## config.mk

```make
export PLATFORM = ihp-sg13g2
export DESIGN_NAME = uart_tx_frame_engine
export DESIGN_NICKNAME = d
export VERILOG_FILES = /design/src/rtl/uart_tx_pkg.sv /design/src/rtl/uart_tx_parity_calc.sv /design/src/rtl/uart_tx_frame_engine.sv
export SDC_FILE = /design/constraint.sdc
export NUM_CORES = 1
export LEC_CHECK = 0
export BUFFER_PORTS_ARGS = -buffer_cell sg13g2_buf_2
export CAP_MARGIN = 20
export CORE_MARGIN = 35
export CORE_UTILIZATION = 35
export CTS_CLUSTER_DIAMETER = 100
export DETAILED_ROUTE_END_ITERATION = 8
export HOLD_SLACK_MARGIN = 0.05
export PLACE_DENSITY = 0.64
export SLEW_MARGIN = 20
export SYNTH_ARGS = -nofsm -noshare
export SYNTH_HDL_FRONTEND = slang
export SYNTH_SLANG_ARGS = --single-unit
```

## constraint.sdc

```tcl
create_clock -name CLK -period 2.1 [get_ports CLK]
set_input_delay 0.105 -clock CLK [delete_from_list [all_inputs] [get_ports CLK]]
set_output_delay 0.105 -clock CLK [all_outputs]
set_load 0.02 [all_outputs]
```

## src/rtl/uart_tx_pkg.sv

```systemverilog
// Shared types and constants for the UART transmit frame engine.
package uart_tx_pkg;

    // Frame FSM states.
    typedef enum logic [2:0] {
        IDLE,
        START,
        DATA,
        PARITY,
        STOP
    } tx_state_e;

    // TX output bit-select codes.
    localparam logic [1:0] SEL_START = 2'b00;
    localparam logic [1:0] SEL_STOP  = 2'b01;
    localparam logic [1:0] SEL_DATA  = 2'b10;
    localparam logic [1:0] SEL_PAR   = 2'b11;

    // Parity type encodings as seen on PAR_TYP.
    localparam logic PAR_EVEN = 1'b0;
    localparam logic PAR_ODD  = 1'b1;

endpackage

```

## src/rtl/uart_tx_parity_calc.sv

```systemverilog
// Combinational parity of a DATA_WIDTH word: even = XOR of all bits, odd = its inverse.
module uart_tx_parity_calc
    import uart_tx_pkg::*;
#(
    parameter int unsigned DATA_WIDTH = 8
) (
    input  logic [DATA_WIDTH-1:0] data_i,
    input  logic                  par_typ_i,
    output logic                  parity_o
);

    // Reduce the word and invert for odd parity.
    always_comb begin
        parity_o = (par_typ_i == PAR_ODD) ? ~(^data_i) : (^data_i);
    end

endmodule

```

## src/rtl/uart_tx_frame_engine.sv

```systemverilog
// UART transmit frame engine: start, DATA_WIDTH data bits LSB-first, optional parity,
// STOP_BITS stop bits, one bit per CLK. TX_OUT and Busy are registered from the next state.
// Optional build macro UART_TX_HOLD_REG_EN adds a one-entry holding register and HOLD_FULL.
module uart_tx_frame_engine
    import uart_tx_pkg::*;
#(
    parameter int unsigned DATA_WIDTH = 8,
    parameter int unsigned STOP_BITS  = 1
) (
    input  logic                  CLK,
    input  logic                  RST,
    input  logic [DATA_WIDTH-1:0] P_DATA,
    input  logic                  Data_Valid,
    input  logic                  PAR_EN,
    input  logic                  PAR_TYP,
    output logic                  TX_OUT,
`ifdef UART_TX_HOLD_REG_EN
    output logic                  HOLD_FULL,
`endif
    output logic                  Busy
);

    // Counter indexes data bits directly, so its width matches the data index width.
    localparam int unsigned CntW = (DATA_WIDTH > 1) ? $clog2(DATA_WIDTH) : 1;

    tx_state_e             state_q, state_d;
    logic [CntW-1:0]       cnt_q, cnt_d;
    logic [DATA_WIDTH-1:0] data_q, data_d;
    logic                  par_en_q, par_en_d;
    logic                  par_bit_q, par_bit_d;
    logic                  tx_q, tx_d;
    logic                  busy_q, busy_d;
    logic [1:0]            sel_d;
    logic                  par_in;

`ifdef UART_TX_HOLD_REG_EN
    logic                  hold_full_q, hold_full_d;
    logic [DATA_WIDTH-1:0] hold_data_q, hold_data_d;
    logic                  hold_par_en_q, hold_par_en_d;
    logic                  hold_par_bit_q, hold_par_bit_d;
`endif

    // Parity is taken from the inputs at latch time and stored with the word.
    uart_tx_parity_calc #(
        .DATA_WIDTH (DATA_WIDTH)
    ) u_parity (
        .data_i     (P_DATA),
        .par_typ_i  (PAR_TYP),
        .parity_o   (par_in)
    );

    // Next-state, bit counter and latch updates.
    always_comb begin
        state_d   = state_q;
        cnt_d     = cnt_q;
        data_d    = data_q;
        par_en_d  = par_en_q;
        par_bit_d = par_bit_q;
`ifdef UART_TX_HOLD_REG_EN
        hold_full_d    = hold_full_q;
        hold_data_d    = hold_data_q;
        hold_par_en_d  = hold_par_en_q;
        hold_par_bit_d = hold_par_bit_q;
`endif
        unique case (state_q)
            IDLE: begin
`ifdef UART_TX_HOLD_REG_EN
                // A word captured on the final stop edge drains here; new requests drop.
                if (hold_full_q) begin
                    state_d     = START;
                    data_d      = hold_data_q;
                    par_en_d    = hold_par_en_q;
                    par_bit_d   = hold_par_bit_q;
                    hold_full_d = 1'b0;
                end else
`endif
                if (Data_Valid) begin
                    state_d   = START;
                    data_d    = P_DATA;
                    par_en_d  = PAR_EN;
                    par_bit_d = par_in;
                end
            end
            START: begin
                state_d = DATA;
                cnt_d   = '0;
            end
            DATA: begin
                if (cnt_q == CntW'(DATA_WIDTH - 1)) begin
                    cnt_d   = '0;
                    state_d = par_en_q ? PARITY : STOP;
                end else begin
                    cnt_d = cnt_q + 1'b1;
                end
            end
            PARITY: begin
                state_d = STOP;
                cnt_d   = '0;
            end
            STOP: begin
                if (cnt_q == CntW'(STOP_BITS - 1)) begin
                    cnt_d   = '0;
                    state_d = IDLE;
`ifdef UART_TX_HOLD_REG_EN
                    if (hold_full_q) begin
                        state_d     = START;
                        data_d      = hold_data_q;
                        par_en_d    = hold_par_en_q;
                        par_bit_d   = hold_par_bit_q;
                        hold_full_d = 1'b0;
                    end
`endif
                end else begin
                    cnt_d = cnt_q + 1'b1;
                end
            end
            default: begin
                state_d = IDLE;
                cnt_d   = '0;
            end
        endcase
`ifdef UART_TX_HOLD_REG_EN
        // Holding slot only accepts while a frame is on the line and the slot is empty.
        if (busy_q && !hold_full_q && Data_Valid) begin
            hold_full_d    = 1'b1;
            hold_data_d    = P_DATA;
            hold_par_en_d  = PAR_EN;
            hold_par_bit_d = par_in;
        end
`endif
    end

    // Output bit select and registered-output next values, derived from the next state.
    always_comb begin
        unique case (state_d)
            START:   sel_d = SEL_START;
            DATA:    sel_d = SEL_DATA;
            PARITY:  sel_d = SEL_PAR;
            default: sel_d = SEL_STOP;
        endcase
        unique case (sel_d)
            SEL_START: tx_d = 1'b0;
            SEL_DATA:  tx_d = data_d[cnt_d];
            SEL_PAR:   tx_d = par_bit_d;
            default:   tx_d = 1'b1;
        endcase
        busy_d = (state_d != IDLE);
    end

    // State and output registers; reset abandons any frame in flight.
    always_ff @(posedge CLK or negedge RST) begin
        if (!RST) begin
            state_q   <= IDLE;
            cnt_q     <= '0;
            data_q    <= '0;
            par_en_q  <= 1'b0;
            par_bit_q <= 1'b0;
            tx_q      <= 1'b1;
            busy_q    <= 1'b0;
        end else begin
            state_q   <= state_d;
            cnt_q     <= cnt_d;
            data_q    <= data_d;
            par_en_q  <= par_en_d;
            par_bit_q <= par_bit_d;
            tx_q      <= tx_d;
            busy_q    <= busy_d;
        end
    end

`ifdef UART_TX_HOLD_REG_EN
    // Holding register.
    always_ff @(posedge CLK or negedge RST) begin
        if (!RST) begin
            hold_full_q    <= 1'b0;
            hold_data_q    <= '0;
            hold_par_en_q  <= 1'b0;
            hold_par_bit_q <= 1'b0;
        end else begin
            hold_full_q    <= hold_full_d;
            hold_data_q    <= hold_data_d;
            hold_par_en_q  <= hold_par_en_d;
            hold_par_bit_q <= hold_par_bit_d;
        end
    end

    assign HOLD_FULL = hold_full_q;
`endif

    assign TX_OUT = tx_q;
    assign Busy   = busy_q;

endmodule

```

# Word level (Yosys, flattened, before mapping)
# Index checks and enable logic that the tools add are counted.
# totals
ram_bits,0
input_bits,13
elab_cells,43
out_inout_bits,2
mem_count,0
rom_bits,0
reg_bits,18
latch_bits,0
# op_classes
n_eq_ne,10
mul,0
n_shift,0
bitwise,1
order_cmp,1
muxes,17
n_div,0
addsub,1
n_reduce_logical,6
# ops
cell,count
$mux W3,6
$mux W8,2
$pmux W3 S5,1
$eq A3 B2 Y1 const B,4
$pmux W3 S3,1
$reduce_xor A8 Y1,1
$eq A3 B1 Y1 const B,2
$eq A3 B3 Y1 const B,2
$logic_not A3 Y1,2
$pmux W2 S3,1
$eq A2 B2 Y1 const B,2
$lt A3 B4 Y1 const B,1
$mux W1,4
$add A3 B1 Y3 const B,1
$bmux W1 S3,1
$pmux W1 S3,1
$reduce_bool A3 Y1,1
$logic_not A2 Y1,1
$reduce_and A2 Y1,1
$not A1 Y1,1

# Longest topological paths before layout
# Gate-level depths: netlist of run 1.
# logic_depth
word_depth,7
depth_mapped,7

# By module
# From an unflattened synthesis of run 1, not the netlist that was laid out.
# hier_totals
cells_unflattened,99
area_unflattened_um2,1845.1
# by_module_without_submodules
module,seq_area_each_um2,instances,area_per_inst_um2,cells_per_inst
uart_tx_frame_engine,881.8,1,1729.0,91
uart_tx_parity_calc,0.0,1,116.1,8

# Worst setup path after synthesis of run 1
# No wires, ideal clock.
# synth_timing
path_type,register to register
startpoint,register state_q[1]
endpoint,register tx_q (netlist: TX_OUT)
period_less_slack_ns,1.148
required_ns,1.983
t_arrival_ns,1.032
path_slack_ns,0.952
stages_incl_launch_ff,8
setup_ns,0.117
cell_sequence,dfrbpq_1 buf_16 nor2b_2 a22oi_1 nand2_2 mux2_1 a221oi_1 a21o_1
# synth_between
word_cells_on_any_way,22
cone_classes,eq/ne: 9; mux: 11; reduce/logical: 2
# synth_lines
element,line,text
"start, declared",uart_tx_frame_engine.sv:26,"tx_state_e state_q, state_d;"
"start signal, assigned",uart_tx_frame_engine.sv:161,state_q <= state_d;
$eq A3 B3 Y1 (tied with other cells),uart_tx_frame_engine.sv:65,unique case (state_q)
$pmux W3 S3 *,uart_tx_frame_engine.sv:65,
via cnt_d[0],uart_tx_frame_engine.sv:27,"logic [CntW-1:0] cnt_q, cnt_d;"
$bmux W1 S3 *,uart_tx_frame_engine.sv:143,SEL_DATA: tx_d = data_d[cnt_d];
$mux W1 (not written as such) *,uart_tx_frame_engine.sv:143,
$pmux W1 S3 *,uart_tx_frame_engine.sv:141,unique case (sel_d)
"end signal, assigned",uart_tx_frame_engine.sv:166,tx_q <= tx_d;
"end, declared",uart_tx_frame_engine.sv:31,"logic tx_q, tx_d;"
# The timed path passes the listed nets; every way through them passes the cells marked *. The select of a mux whose other input is x is not followed.
# A chain may end at the register's enable or synchronous reset.

# Worst setup path after layout of run 1
# layout_timing
startpoint,register cnt_q[0]
endpoint,register tx_q (netlist: TX_OUT)
# layout_between
word_cells_on_any_way,19
cone_classes,add/sub: 1; eq/ne: 6; mux: 10; reduce/logical: 2
# layout_lines
element,line,text
"start, declared",uart_tx_frame_engine.sv:27,
"start signal, assigned",uart_tx_frame_engine.sv:162,cnt_q <= cnt_d;
$add A3 B1 Y3 (tied with other cells),"uart_tx_frame_engine.sv:93, uart_tx_frame_engine.sv:114",
"$mux W3, on equally long branches","uart_tx_frame_engine.sv:101, uart_tx_frame_engine.sv:89",
$pmux W3 S3 *,uart_tx_frame_engine.sv:65,
via cnt_d[0],uart_tx_frame_engine.sv:27,
$bmux W1 S3 *,uart_tx_frame_engine.sv:143,
$mux W1 (not written as such) *,uart_tx_frame_engine.sv:143,
$pmux W1 S3 *,uart_tx_frame_engine.sv:141,
# Marks and branches as above.

==> reports/metrics.cfg, run 1 <==
[clocking]
tritoncts_clock_tree = done
clkSinkCount = 18
path_clk_slew_ns = 0.04
total_clock_buffers_created_by_cts = 5
ctsRootBufferMaster = sg13g2_buf_4
clk-insertion-delay-late_ns = 0.19
postCtsResizedCells = 0
htree_num_levels = 2
postCtsHoldBufs = 0
post_cts.repair.setup_buffers = 0
cts.path.max_buffers = 2

[synthesis]
synthesis.nets = 134
average_footprint_of_a_synthesized_cell_sq_um = 16.70
synth.distinct_cells = 28
ys_dominant_reg_cell = sg13g2_dfrbpq_1
ys_ff_latch = 18
mapped_area_sq_um = 2021
yosysSeqAreaShare = 0.4363
synthesis.yosys.warnings = 1
postSynthCellCount = 121

[placement]
detailed_place_hpwl_um = 2932
gp_routability_congestion = 0.5089
place.port_buffers = 14

[timing]
setup_tns_ns = 0
timing_hold_violations_final = 0
slew_headroom = 0.8870
period_utilisation_layout = 0.7077
maxSlewViolCount = 0
clock_skew_ns = 0.003416
hold_ws_ns = 0.1039
max_slew.worst_pin.slew_ns = 0.2834
setup-violations-final = 0
max_freq_ghz = 0.6729
min_period_ns = 1.486
grt_setup_unrepaired = false
drv_fanout = 0

[floorplan]
floorplan.die.width_um = 146.0
die-height_um = 146.0
die_ar_sq_um = 21310
coreArea_sq_um = 5447
num_io_pins = 15
n_tap_cell = 0
initial_utilization = 0.3711
placement_rows = 19

[power_and_ir_drop]
pwr-share-clk = 0.111
power_frac_seq = 0.516
power_leakage_nw = 210.9
p_per_area_nw_per_um2 = 689.1
power.share.switching = 0.3004
comb_power_frac = 0.373
power.net_switching_mw = 0.4578
vdd.ir_drop.worst_v = 0.003170
p_int_mw = 1.066

[setup_path]
critical_path_arrival_ns = 1.56
timing.critical_path.fanout_max = 8
critPathKind = reg2reg
worst_setup_path_start_kind = register
crit_required_ns = 2.17
worstSetupEndpointType = register

[routing]
via_count = 925
drt-wirelength-per-cell_um = 25.59
detail_route.drc_violations = 0
drtIter0Drc = 49
drt-vias-per-instance = 6.379
wirelength_um = 3711
final_antenna_net_count = 0
drt_first_pass_iters = 4

[outcome]
outcome = finished clean

[global_route]
grt_usage = 0.02363
overflow = 0
via_count_of_the_first_global_routing_pass = 953
maximum_number_of_pins_on_one_net_before_global_route_repair = 9
antenna_found_initial = 0
grt_first_pass_wirelength_um = 5724

[worst_hold_path]
worst_hold_path_type = in2async

[cells_and_area]
final_layout_size_suffix_gt1_frac = 0.1517
antenna_cells_inserted = 0
synthToLayoutAreaGrowth_pct = 9.425
fin_nets = 158

[run]
drv.max_cap_violation_count = 0

[final timing paths]
path	depth (start not counted)	from	to	slack, ns
setup / recovery	7	cnt_q[0]	TX_OUT	0.61
hold / removal	1	RST	data_q[1]	0.10
setup reg to reg	7	cnt_q[0]	TX_OUT	0.61
hold reg to reg	2	par_bit_q	par_bit_q	0.30
max in group asynchronous	2	RST	data_q[3]	1.70
min in group CLK	2	PAR_EN	par_en_q	0.12
[kinds of logic after synthesis]
family                 after synthesis  synth area share
multiplexers                        13            0.1167
flip-flops                          18            0.4363
XOR/XNOR                             9           0.06464
buffers and inverters               12           0.05745
AO/OA/AOI/OAI                       26            0.1328
AND/OR/NAND/NOR                     43            0.1921
[registers in the layout (all words and copies together) (netlist names)]
name and count:
Busy 1, TX_OUT 1, cnt_q 3, data_q 8, par_bit_q 1, par_en_q 1, state_q 3
[cells in the mapped netlist (2+ instances only)]
cell | count | area [sq um]
sg13g2_a21o_1 | 3 | 38.10
sg13g2_nand2b_1 | 2 | 18.14
sg13g2_buf_1 | 2 | 14.52
sg13g2_nor2_1 | 9 | 65.32
sg13g2_buf_2 | 2 | 18.14
sg13g2_a22oi_1 | 3 | 32.55
sg13g2_nand2_1 | 8 | 58.06
sg13g2_dfrbpq_1 | 18 | 881.8
sg13g2_or2_1 | 2 | 18.14
sg13g2_and4_1 | 2 | 29.03
sg13g2_nand3_1 | 5 | 45.36
sg13g2_nor3_1 | 3 | 27.22
sg13g2_nor2b_1 | 5 | 45.36
sg13g2_inv_1 | 7 | 38.10
sg13g2_mux2_1 | 13 | 235.9
sg13g2_o21ai_1 | 12 | 108.9
sg13g2_a21oi_1 | 5 | 45.36
sg13g2_a221oi_1 | 3 | 43.55
sg13g2_xnor2_1 | 8 | 116.1
[critical path, cell delays in order, from the launching register on]
cell and delay, ns:
sg13g2_dfrbpq_1 0.28, sg13g2_buf_1 0.19, sg13g2_nor2b_1 0.16, sg13g2_a22oi_1 0.21, sg13g2_nand2_2 0.08, sg13g2_mux2_1 0.17, sg13g2_a221oi_1 0.15, sg13g2_a21o_1 0.13
[layer usage]
metal   routed length, um  GRT usage  part of all wire
Metal4                 91          0             0.025
Metal3               1828    0.04467              0.49
Metal2               1791    0.05024              0.48
Metal5                  0          0                 0
[placed cells by master (no fill, tap or decap)]
cell / count
sg13g2_a22oi_1: 3
sg13g2_and3_1: 1
sg13g2_buf_1: 8
sg13g2_or3_1: 1
sg13g2_nand2b_1: 2
sg13g2_nand2_1: 8
sg13g2_xnor2_1: 8
sg13g2_nand4_1: 1
sg13g2_or2_1: 2
sg13g2_nor2b_2: 1
sg13g2_a21oi_1: 5
sg13g2_nor2_2: 1
sg13g2_nor4_1: 1
sg13g2_buf_4: 5
sg13g2_o21ai_1: 12
sg13g2_nand2_2: 1
sg13g2_nor2_1: 9
sg13g2_a221oi_1: 3
sg13g2_xor2_1: 1
sg13g2_nand3_1: 5
sg13g2_and4_1: 2
sg13g2_a21o_1: 3
sg13g2_nor2b_1: 5
sg13g2_dfrbpq_1: 18
sg13g2_nor3_1: 3
sg13g2_mux2_1: 13
sg13g2_inv_1: 9
sg13g2_buf_2: 14
[power by group through the flow]
stage                     registers (mW)  logic, mW  clock network (mW)
after floorplan                    0.760      0.490                   0
after global placement             0.789      0.554                   0
after detailed placement           0.792      0.565                   0
after CTS                          0.788      0.569               0.173
after global routing               0.803      0.622               0.184
final                              0.787      0.568               0.169
[per-stage QoR]
stage / cell area (sq um) / setup WS, ns / total power, mW / utilization / cells
floorplan: 2021 / 0.9515 / 1.250 / - / 121
detailed placement: 2128 / 0.6562 / 1.357 / 0.3907 / 138
CTS: 2212 / 0.6345 / 1.530 / 0.4061 / 145
global route: 2212 / 0.5350 / 1.609 / 0.4061 / 145
finish: 2212 / 0.6139 / 1.524 / 0.4061 / 145
global placement: 2128 / 0.7250 / 1.343 / 0.3907 / 138
[cell type report]
cell class                 count  area, sq um
inverter                       7        38.10
clock buffer                   5        72.58
sequential                    18        881.8
multi-input combinational     91         1023
clock inverter                 2        10.89
fill                         351         3235
timing repair buffer          22        185.1
Power figures use the tool's default switching activity.
==> run 2: changes to the inputs <==
--- a/config.mk
+++ b/config.mk
@@ -5,6 +5,7 @@
 export SDC_FILE = /design/constraint.sdc
 export NUM_CORES = 1
 export LEC_CHECK = 0
+export ABC_AREA = 1
 export BUFFER_PORTS_ARGS = -buffer_cell sg13g2_buf_2
 export CAP_MARGIN = 20
 export CORE_MARGIN = 35
@@ -12,7 +13,7 @@
 export CTS_CLUSTER_DIAMETER = 100
 export DETAILED_ROUTE_END_ITERATION = 8
 export HOLD_SLACK_MARGIN = 0.05
-export PLACE_DENSITY = 0.64
+export PLACE_DENSITY = 0.67
 export SLEW_MARGIN = 20
 export SYNTH_ARGS = -nofsm -noshare
 export SYNTH_HDL_FRONTEND = slang
==> constraint.sdc (replaced) <==
create_clock -name CLK -period 1.2 [get_ports CLK]
set_input_delay 0.06 -clock CLK [delete_from_list [all_inputs] [get_ports CLK]]
set_output_delay 0.06 -clock CLK [all_outputs]
set_load 0.02 [all_outputs]
==> reports/metrics.cfg, run 2 <==
[routing]
via_count = 838
detail_route.drc_violations = 0
drt-vias-per-instance = 5.442
drt-wirelength-per-cell_um = 21.98
wirelength_um = 3385
drtIter0Drc = 26
final_antenna_net_count = 0
drt_first_pass_iters = 4

[clocking]
path_clk_slew_ns = 0.04
total_clock_buffers_created_by_cts = 5
tritoncts_clock_tree = done
cts.path.max_buffers = 2
clkSinkCount = 18
htree_num_levels = 2
clk-insertion-delay-late_ns = 0.18
ctsRootBufferMaster = sg13g2_buf_4

[power_and_ir_drop]
design_power_total_mw = 2.631
p_per_area_nw_per_um2 = 1244
power_leakage_nw = 179.9
vdd.ir_drop.worst_v = 0.007942

[cells_and_area]
synthToLayoutAreaGrowth_pct = 17.19
area_occupied_by_multi_input_gates_sq_um = 776.6
largest_reg_flops = 8
regArea_sq_um = 885.4
layout_top_registers = data_q x8, cnt_q x3, state_q x3
fillerInstances = 311
antenna_cells_inserted = 0
finish.utilization = 0.4348
layout_commonest_cell = sg13g2_nand2_1
commonest_cells_after_routing_fill_and_taps_aside = 28 x sg13g2_nand2_1, 21 x sg13g2_inv_1, 16 x sg13g2_dfrbpq_1
final_layout_size_suffix_gt1_frac = 0.2532
fin_nets = 167
max_flop_register = data_q

[global_route]
use_metal4 = 0
metal2_usage = 0.06194
busiest_layer = Metal2
maximum_number_of_pins_on_one_net_before_global_route_repair = 9
grt_first_pass_wirelength_um = 5306
metal3_usage = 0.03841
via_count_of_the_first_global_routing_pass = 865
antenna_found_initial = 0
grt_usage = 0.02447
overflow = 0

[synthesis]
synthXorXnorAreaFrac = 0.06432
synth_comb_area_leader = simple AND/OR/NAND/NOR gates
yosys-top-cells-count = 34 x sg13g2_nand2_1, 20 x sg13g2_inv_1, 18 x sg13g2_dfrbpq_1
ys_top_cells_by_area = sg13g2_dfrbpq_1 49%, sg13g2_nand2_1 14%, sg13g2_inv_1 6.0%, sg13g2_nand3_1 5.5%, sg13g2_xnor2_1 4.8%
mapped_area_sq_um = 1805
ys_ff_latch = 18
synthesis.yosys.warnings = 1
average_footprint_of_a_synthesized_cell_sq_um = 14.68
synthesis.nets = 136
postSynthCellCount = 123
netlist.top_cell.by_area = sg13g2_dfrbpq_1
synth.distinct_cells = 21
ys_dominant_reg_cell = sg13g2_dfrbpq_1
synthSimpleGateAreaFrac = 0.2794
yosysSeqAreaShare = 0.4885
synth_top_cell_area_share = 0.4885
synth_most_common_cell = sg13g2_nand2_1
synth.area.mux_share = 0
post_synthesis_compound_gate_area_fraction = 0.07031

[timing]
maxSlewViolCount = 0
max_slew.worst_pin.slew_ns = 0.2358
clock_skew_ns = 0.002541
drv_fanout = 0
setup-violations-final = 0
setup_tns_ns = 0
slew_headroom = 0.9059
grt_setup_unrepaired = false
max_freq_ghz = 0.8978
period_utilisation_layout = 0.9282
timing_hold_violations_final = 0
min_period_ns = 1.114

[worst_hold_path]
min_delay_worst_endpoint = data_q[7]
worstHoldStart = P_DATA[7]
worst_hold_path_type = in2reg
hold-path-cell-count = 3

[run]
drv.max_cap_violation_count = 0

[setup_path]
crit-reg2reg-launch = state_q[0]
timing.critical_path.fanout_max = 4
register_to_register_setup_slack_ns = 0.09
critical_path_arrival_ns = 1.18
crit_required_ns = 1.27
critPathKind = reg2reg
reg2reg_to = TX_OUT
reg2reg_depth = 10
worst_setup_path_start_kind = register
worstSetupEndpointType = register

[floorplan]
floorplan.die.width_um = 141.8
n_tap_cell = 0
num_io_pins = 15
placement_rows = 18
coreArea_sq_um = 4866
die-height_um = 141.8
die_ar_sq_um = 20110
initial_utilization = 0.3710

[placement]
detailed_place_hpwl_um = 2729
gp_routability_congestion = 0.4745
place.port_buffers = 14

[outcome]
outcome = finished clean

-- run 2: cell families (layout without fill, tap and decap cells) --
| group | Yosys count | after routing |
|---|---|---|
| compound gates | 12 | 12 |
| buf+inv | 23 | 54 |
| simple gates | 62 | 62 |
| flops | 18 | 18 |
| xor+xnor | 8 | 8 |
-- run 2: final cells by class --
| cell class | instances | share of cell area |
|---|---|---|
| Timing Repair Buffer | 26 | 0.1175 |
| Clock buffer | 5 | 0.03431 |
| Multi-Input combinational cell | 82 | 0.3671 |
| Clock inverter | 2 | 0.005146 |
| Sequential cell | 18 | 0.4185 |
| Inverter | 21 | 0.05746 |
-- run 2: repair_timing --
action / CTS / global route
hold buffers: 1 / 1
resized for setup: 0 / 15
endpoints found under the hold margin: 1 / 1
endpoints found under the setup margin: 0 / 1
setup buffers: 0 / 3
-- run 2: where the power goes --
part	switching (mW)	total [mW]	internal, mW
clock network	0.137	0.295	0.158
logic	0.615	1.02	0.403
registers	0.0979	1.32	1.22
-- run 2: worst max-delay path, cell delays in order (launching register included) --
cell             delay, ns
sg13g2_dfrbpq_2       0.20
sg13g2_buf_1          0.08
sg13g2_nor3_2         0.13
sg13g2_inv_1          0.06
sg13g2_nand2_2        0.05
sg13g2_nand2_1        0.06
sg13g2_o21ai_1        0.08
sg13g2_nand3_1        0.12
sg13g2_nand3_1        0.05
sg13g2_nand3_1        0.10
sg13g2_a21oi_2        0.07
-- run 2: per-layer routing --
metal	vias to the layer above	wire length [um]
Metal5	-	0
Metal3	14	1393
Metal1	456	-
Metal2	368	1951
Metal4	0	40
-- run 2: how the worst max path moves through the flow --
| stage | start | end | slack (ns) | cells past startpoint |
|---|---|---|---|---|
| finish | state_q[0] | TX_OUT | 0.09 | 10 |
| global route | state_q[0] | TX_OUT | 0.004 | 11 |
| CTS | state_q[0] | TX_OUT | 0.04 | 10 |
| detailed placement | state_q[0] | TX_OUT | 0.06 | 10 |
| global placement | state_q[0] | TX_OUT | 0.07 | 10 |
| floorplan | state_q[0] | TX_OUT | 0.17 | 10 |
-- run 2: through the flow --
| step | area (sq um) | setup WS (ns) | hold slack, ns | std cells |
|---|---|---|---|---|
| after floorplan | 1805 | 0.1660 | 0.1570 | 123 |
| after global placement | 1925 | 0.06829 | 0.2401 | 142 |
| after detailed placement | 1925 | 0.05666 | 0.2419 | 142 |
| after CTS | 2025 | 0.03509 | 0.05983 | 150 |
| after global routing | 2116 | 0.003754 | 0.08209 | 154 |
| final | 2116 | 0.08619 | 0.08070 | 154 |
==> run 3: changes to the inputs <==
--- a/config.mk
+++ b/config.mk
@@ -13,7 +13,7 @@
 export CTS_CLUSTER_DIAMETER = 100
 export DETAILED_ROUTE_END_ITERATION = 8
 export HOLD_SLACK_MARGIN = 0.05
-export PLACE_DENSITY = 0.67
+export PLACE_DENSITY = 0.65
 export SLEW_MARGIN = 20
 export SYNTH_ARGS = -nofsm -noshare
 export SYNTH_HDL_FRONTEND = slang
==> constraint.sdc (replaced) <==
create_clock -name CLK -period 1.1 [get_ports CLK]
set_input_delay 0.055 -clock CLK [delete_from_list [all_inputs] [get_ports CLK]]
set_output_delay 0.055 -clock CLK [all_outputs]
set_load 0.02 [all_outputs]
==> reports/metrics.cfg, run 3 (synthesis gave the netlist of run 2 again) <==
[clocking]
ctsRootBufferMaster = sg13g2_buf_4
cts.path.max_buffers = 2
tritoncts_clock_tree = done
clk-insertion-delay-late_ns = 0.19
total_clock_buffers_created_by_cts = 5
htree_num_levels = 2
path_clk_slew_ns = 0.04
clkSinkCount = 18

[timing]
setup_tns_ns = 0
max_freq_ghz = 0.9140
maxSlewViolCount = 0
setup-violations-final = 0
setup_ws_ns = 0.005854
clock_skew_ns = 0.003520
timing_hold_violations_final = 0
max_slew.worst_pin.slew_ns = 0.2151
min_period_ns = 1.094
slew_headroom = 0.9142
period_utilisation_layout = 0.9947
hold_ws_ns = 0.05578
grt_setup_unrepaired = true
drv_fanout = 0

[floorplan]
initial_utilization = 0.3710
num_io_pins = 15
n_tap_cell = 0
die_ar_sq_um = 20110
coreArea_sq_um = 4866
placement_rows = 18
floorplan.die.width_um = 141.8
die-height_um = 141.8

[setup_path]
path_buf_inv = 2
crit-reg2reg-launch = state_q[1]
worstSetupEndpointType = register
slowest_stage = sg13g2_dfrbpq_2
crit_top_cell = sg13g2_nand3_1
critPathKind = reg2reg
critical_path.startpoint = state_q[1]
crit_path_cell_trace = nor2_2 > buf_2 > nand2_2 > nand2_1 > inv_1 > a21oi_2 > nand2_1 > nand3_1 > nand3_1 > nand3_1 > a21oi_2
critical_path_arrival_ns = 1.17
worst_setup_path_start_kind = register
crit_path_max_incr_delay_ns = 0.20
register_to_register_setup_slack_ns = 0.006
cp_top_family = simple AND/OR/NAND/NOR gates
timing.critical_path.fanout_max = 5
crit_required_ns = 1.17

[global_route]
via_count_of_the_first_global_routing_pass = 814
grt_first_pass_wirelength_um = 5040
overflow = 0
antenna_found_initial = 0
maximum_number_of_pins_on_one_net_before_global_route_repair = 9
grt_usage = 0.02318

[run]
drv.max_cap_violation_count = 0

[cells_and_area]
commonest_cells_after_routing_fill_and_taps_aside = 27 x sg13g2_nand2_1, 21 x sg13g2_inv_1, 19 x sg13g2_buf_1
stdcell_count = 165
max_flop_register = data_q
finish.utilization = 0.4482
largest_reg_flops = 8
fillerInstances = 312
layout_commonest_cell = sg13g2_nand2_1
final_layout_size_suffix_gt1_frac = 0.2424
antenna_cells_inserted = 0
layout_top_registers = data_q x8, cnt_q x3, state_q x3
finish.instance_area_sq_um = 2181
fin_nets = 178
synthToLayoutAreaGrowth_pct = 20.80

[routing]
drt-vias-per-instance = 5.061
drtIter0Drc = 28
detail_route.drc_violations = 0
final_antenna_net_count = 0
wirelength_um = 3256
drt-wirelength-per-cell_um = 19.73
via_count = 835
drt_first_pass_iters = 4

[worst_hold_path]
worstHoldStart = P_DATA[0]
worst_hold_path_type = in2reg

[placement]
gp_routability_congestion = 0.4665
detailed_place_hpwl_um = 2698
dpl_cell_area_sq_um = 1990
place.port_buffers = 14
placedCellCount = 150
preCtsSetupSlack_ns = -0.06074

[power_and_ir_drop]
power_leakage_nw = 175.2
vdd.ir_drop.worst_v = 0.009188
design_power_total_mw = 2.929
p_per_area_nw_per_um2 = 1343

[outcome]
outcome = finished clean

run 3: report_power, final:
group	internal (mW)	total (mW)	switching (mW)
combinational	0.499	1.20	0.696
sequential	1.33	1.42	0.0851
clock	0.172	0.317	0.145
run 3: final timing paths:
kind                                  end  cells after the start
worst max-delay path               TX_OUT                     11
worst min-delay path            data_q[0]                      3
worst max register to register     TX_OUT                     11
worst min register to register  data_q[6]                      2
max in group asynchronous        cnt_q[1]                      2
min in group asynchronous       par_bit_q                      1
run 3: what timing repair did:
item	in CTS	in global routing
setup endpoints to repair	1	2
resized for setup	9	3
endpoints found under the hold margin	1	0
pin swaps	2	5
setup buffers	4	3
hold buffers	1	0
run 3: area by class of cell:
class                   count  area, sq um  area share
inverters                  21        117.9     0.05408
clock buffers               5        72.58     0.03328
clock inverters             2        10.89    0.004992
repair buffers             37        313.9      0.1439
flip-flops and latches     18        885.4      0.4060
multi-input cells          82        780.2      0.3577
run 3: per-layer routing:
| layer | vias up | track usage | routed length [um] |
|---|---|---|---|
| Metal1 | 481 | - | - |
| Metal2 | 339 | 0.06845 | 2034 |
| Metal3 | 15 | 0.02868 | 1146 |
| Metal4 | 0 | 0 | 75 |
| Metal5 | - | 0 | 0 |
run 3: worst min-delay path, cell delays in order:
cell and delay [ns]:
sg13g2_buf_2 0.07, sg13g2_nand2_2 0.04, sg13g2_nand2_2 0.04
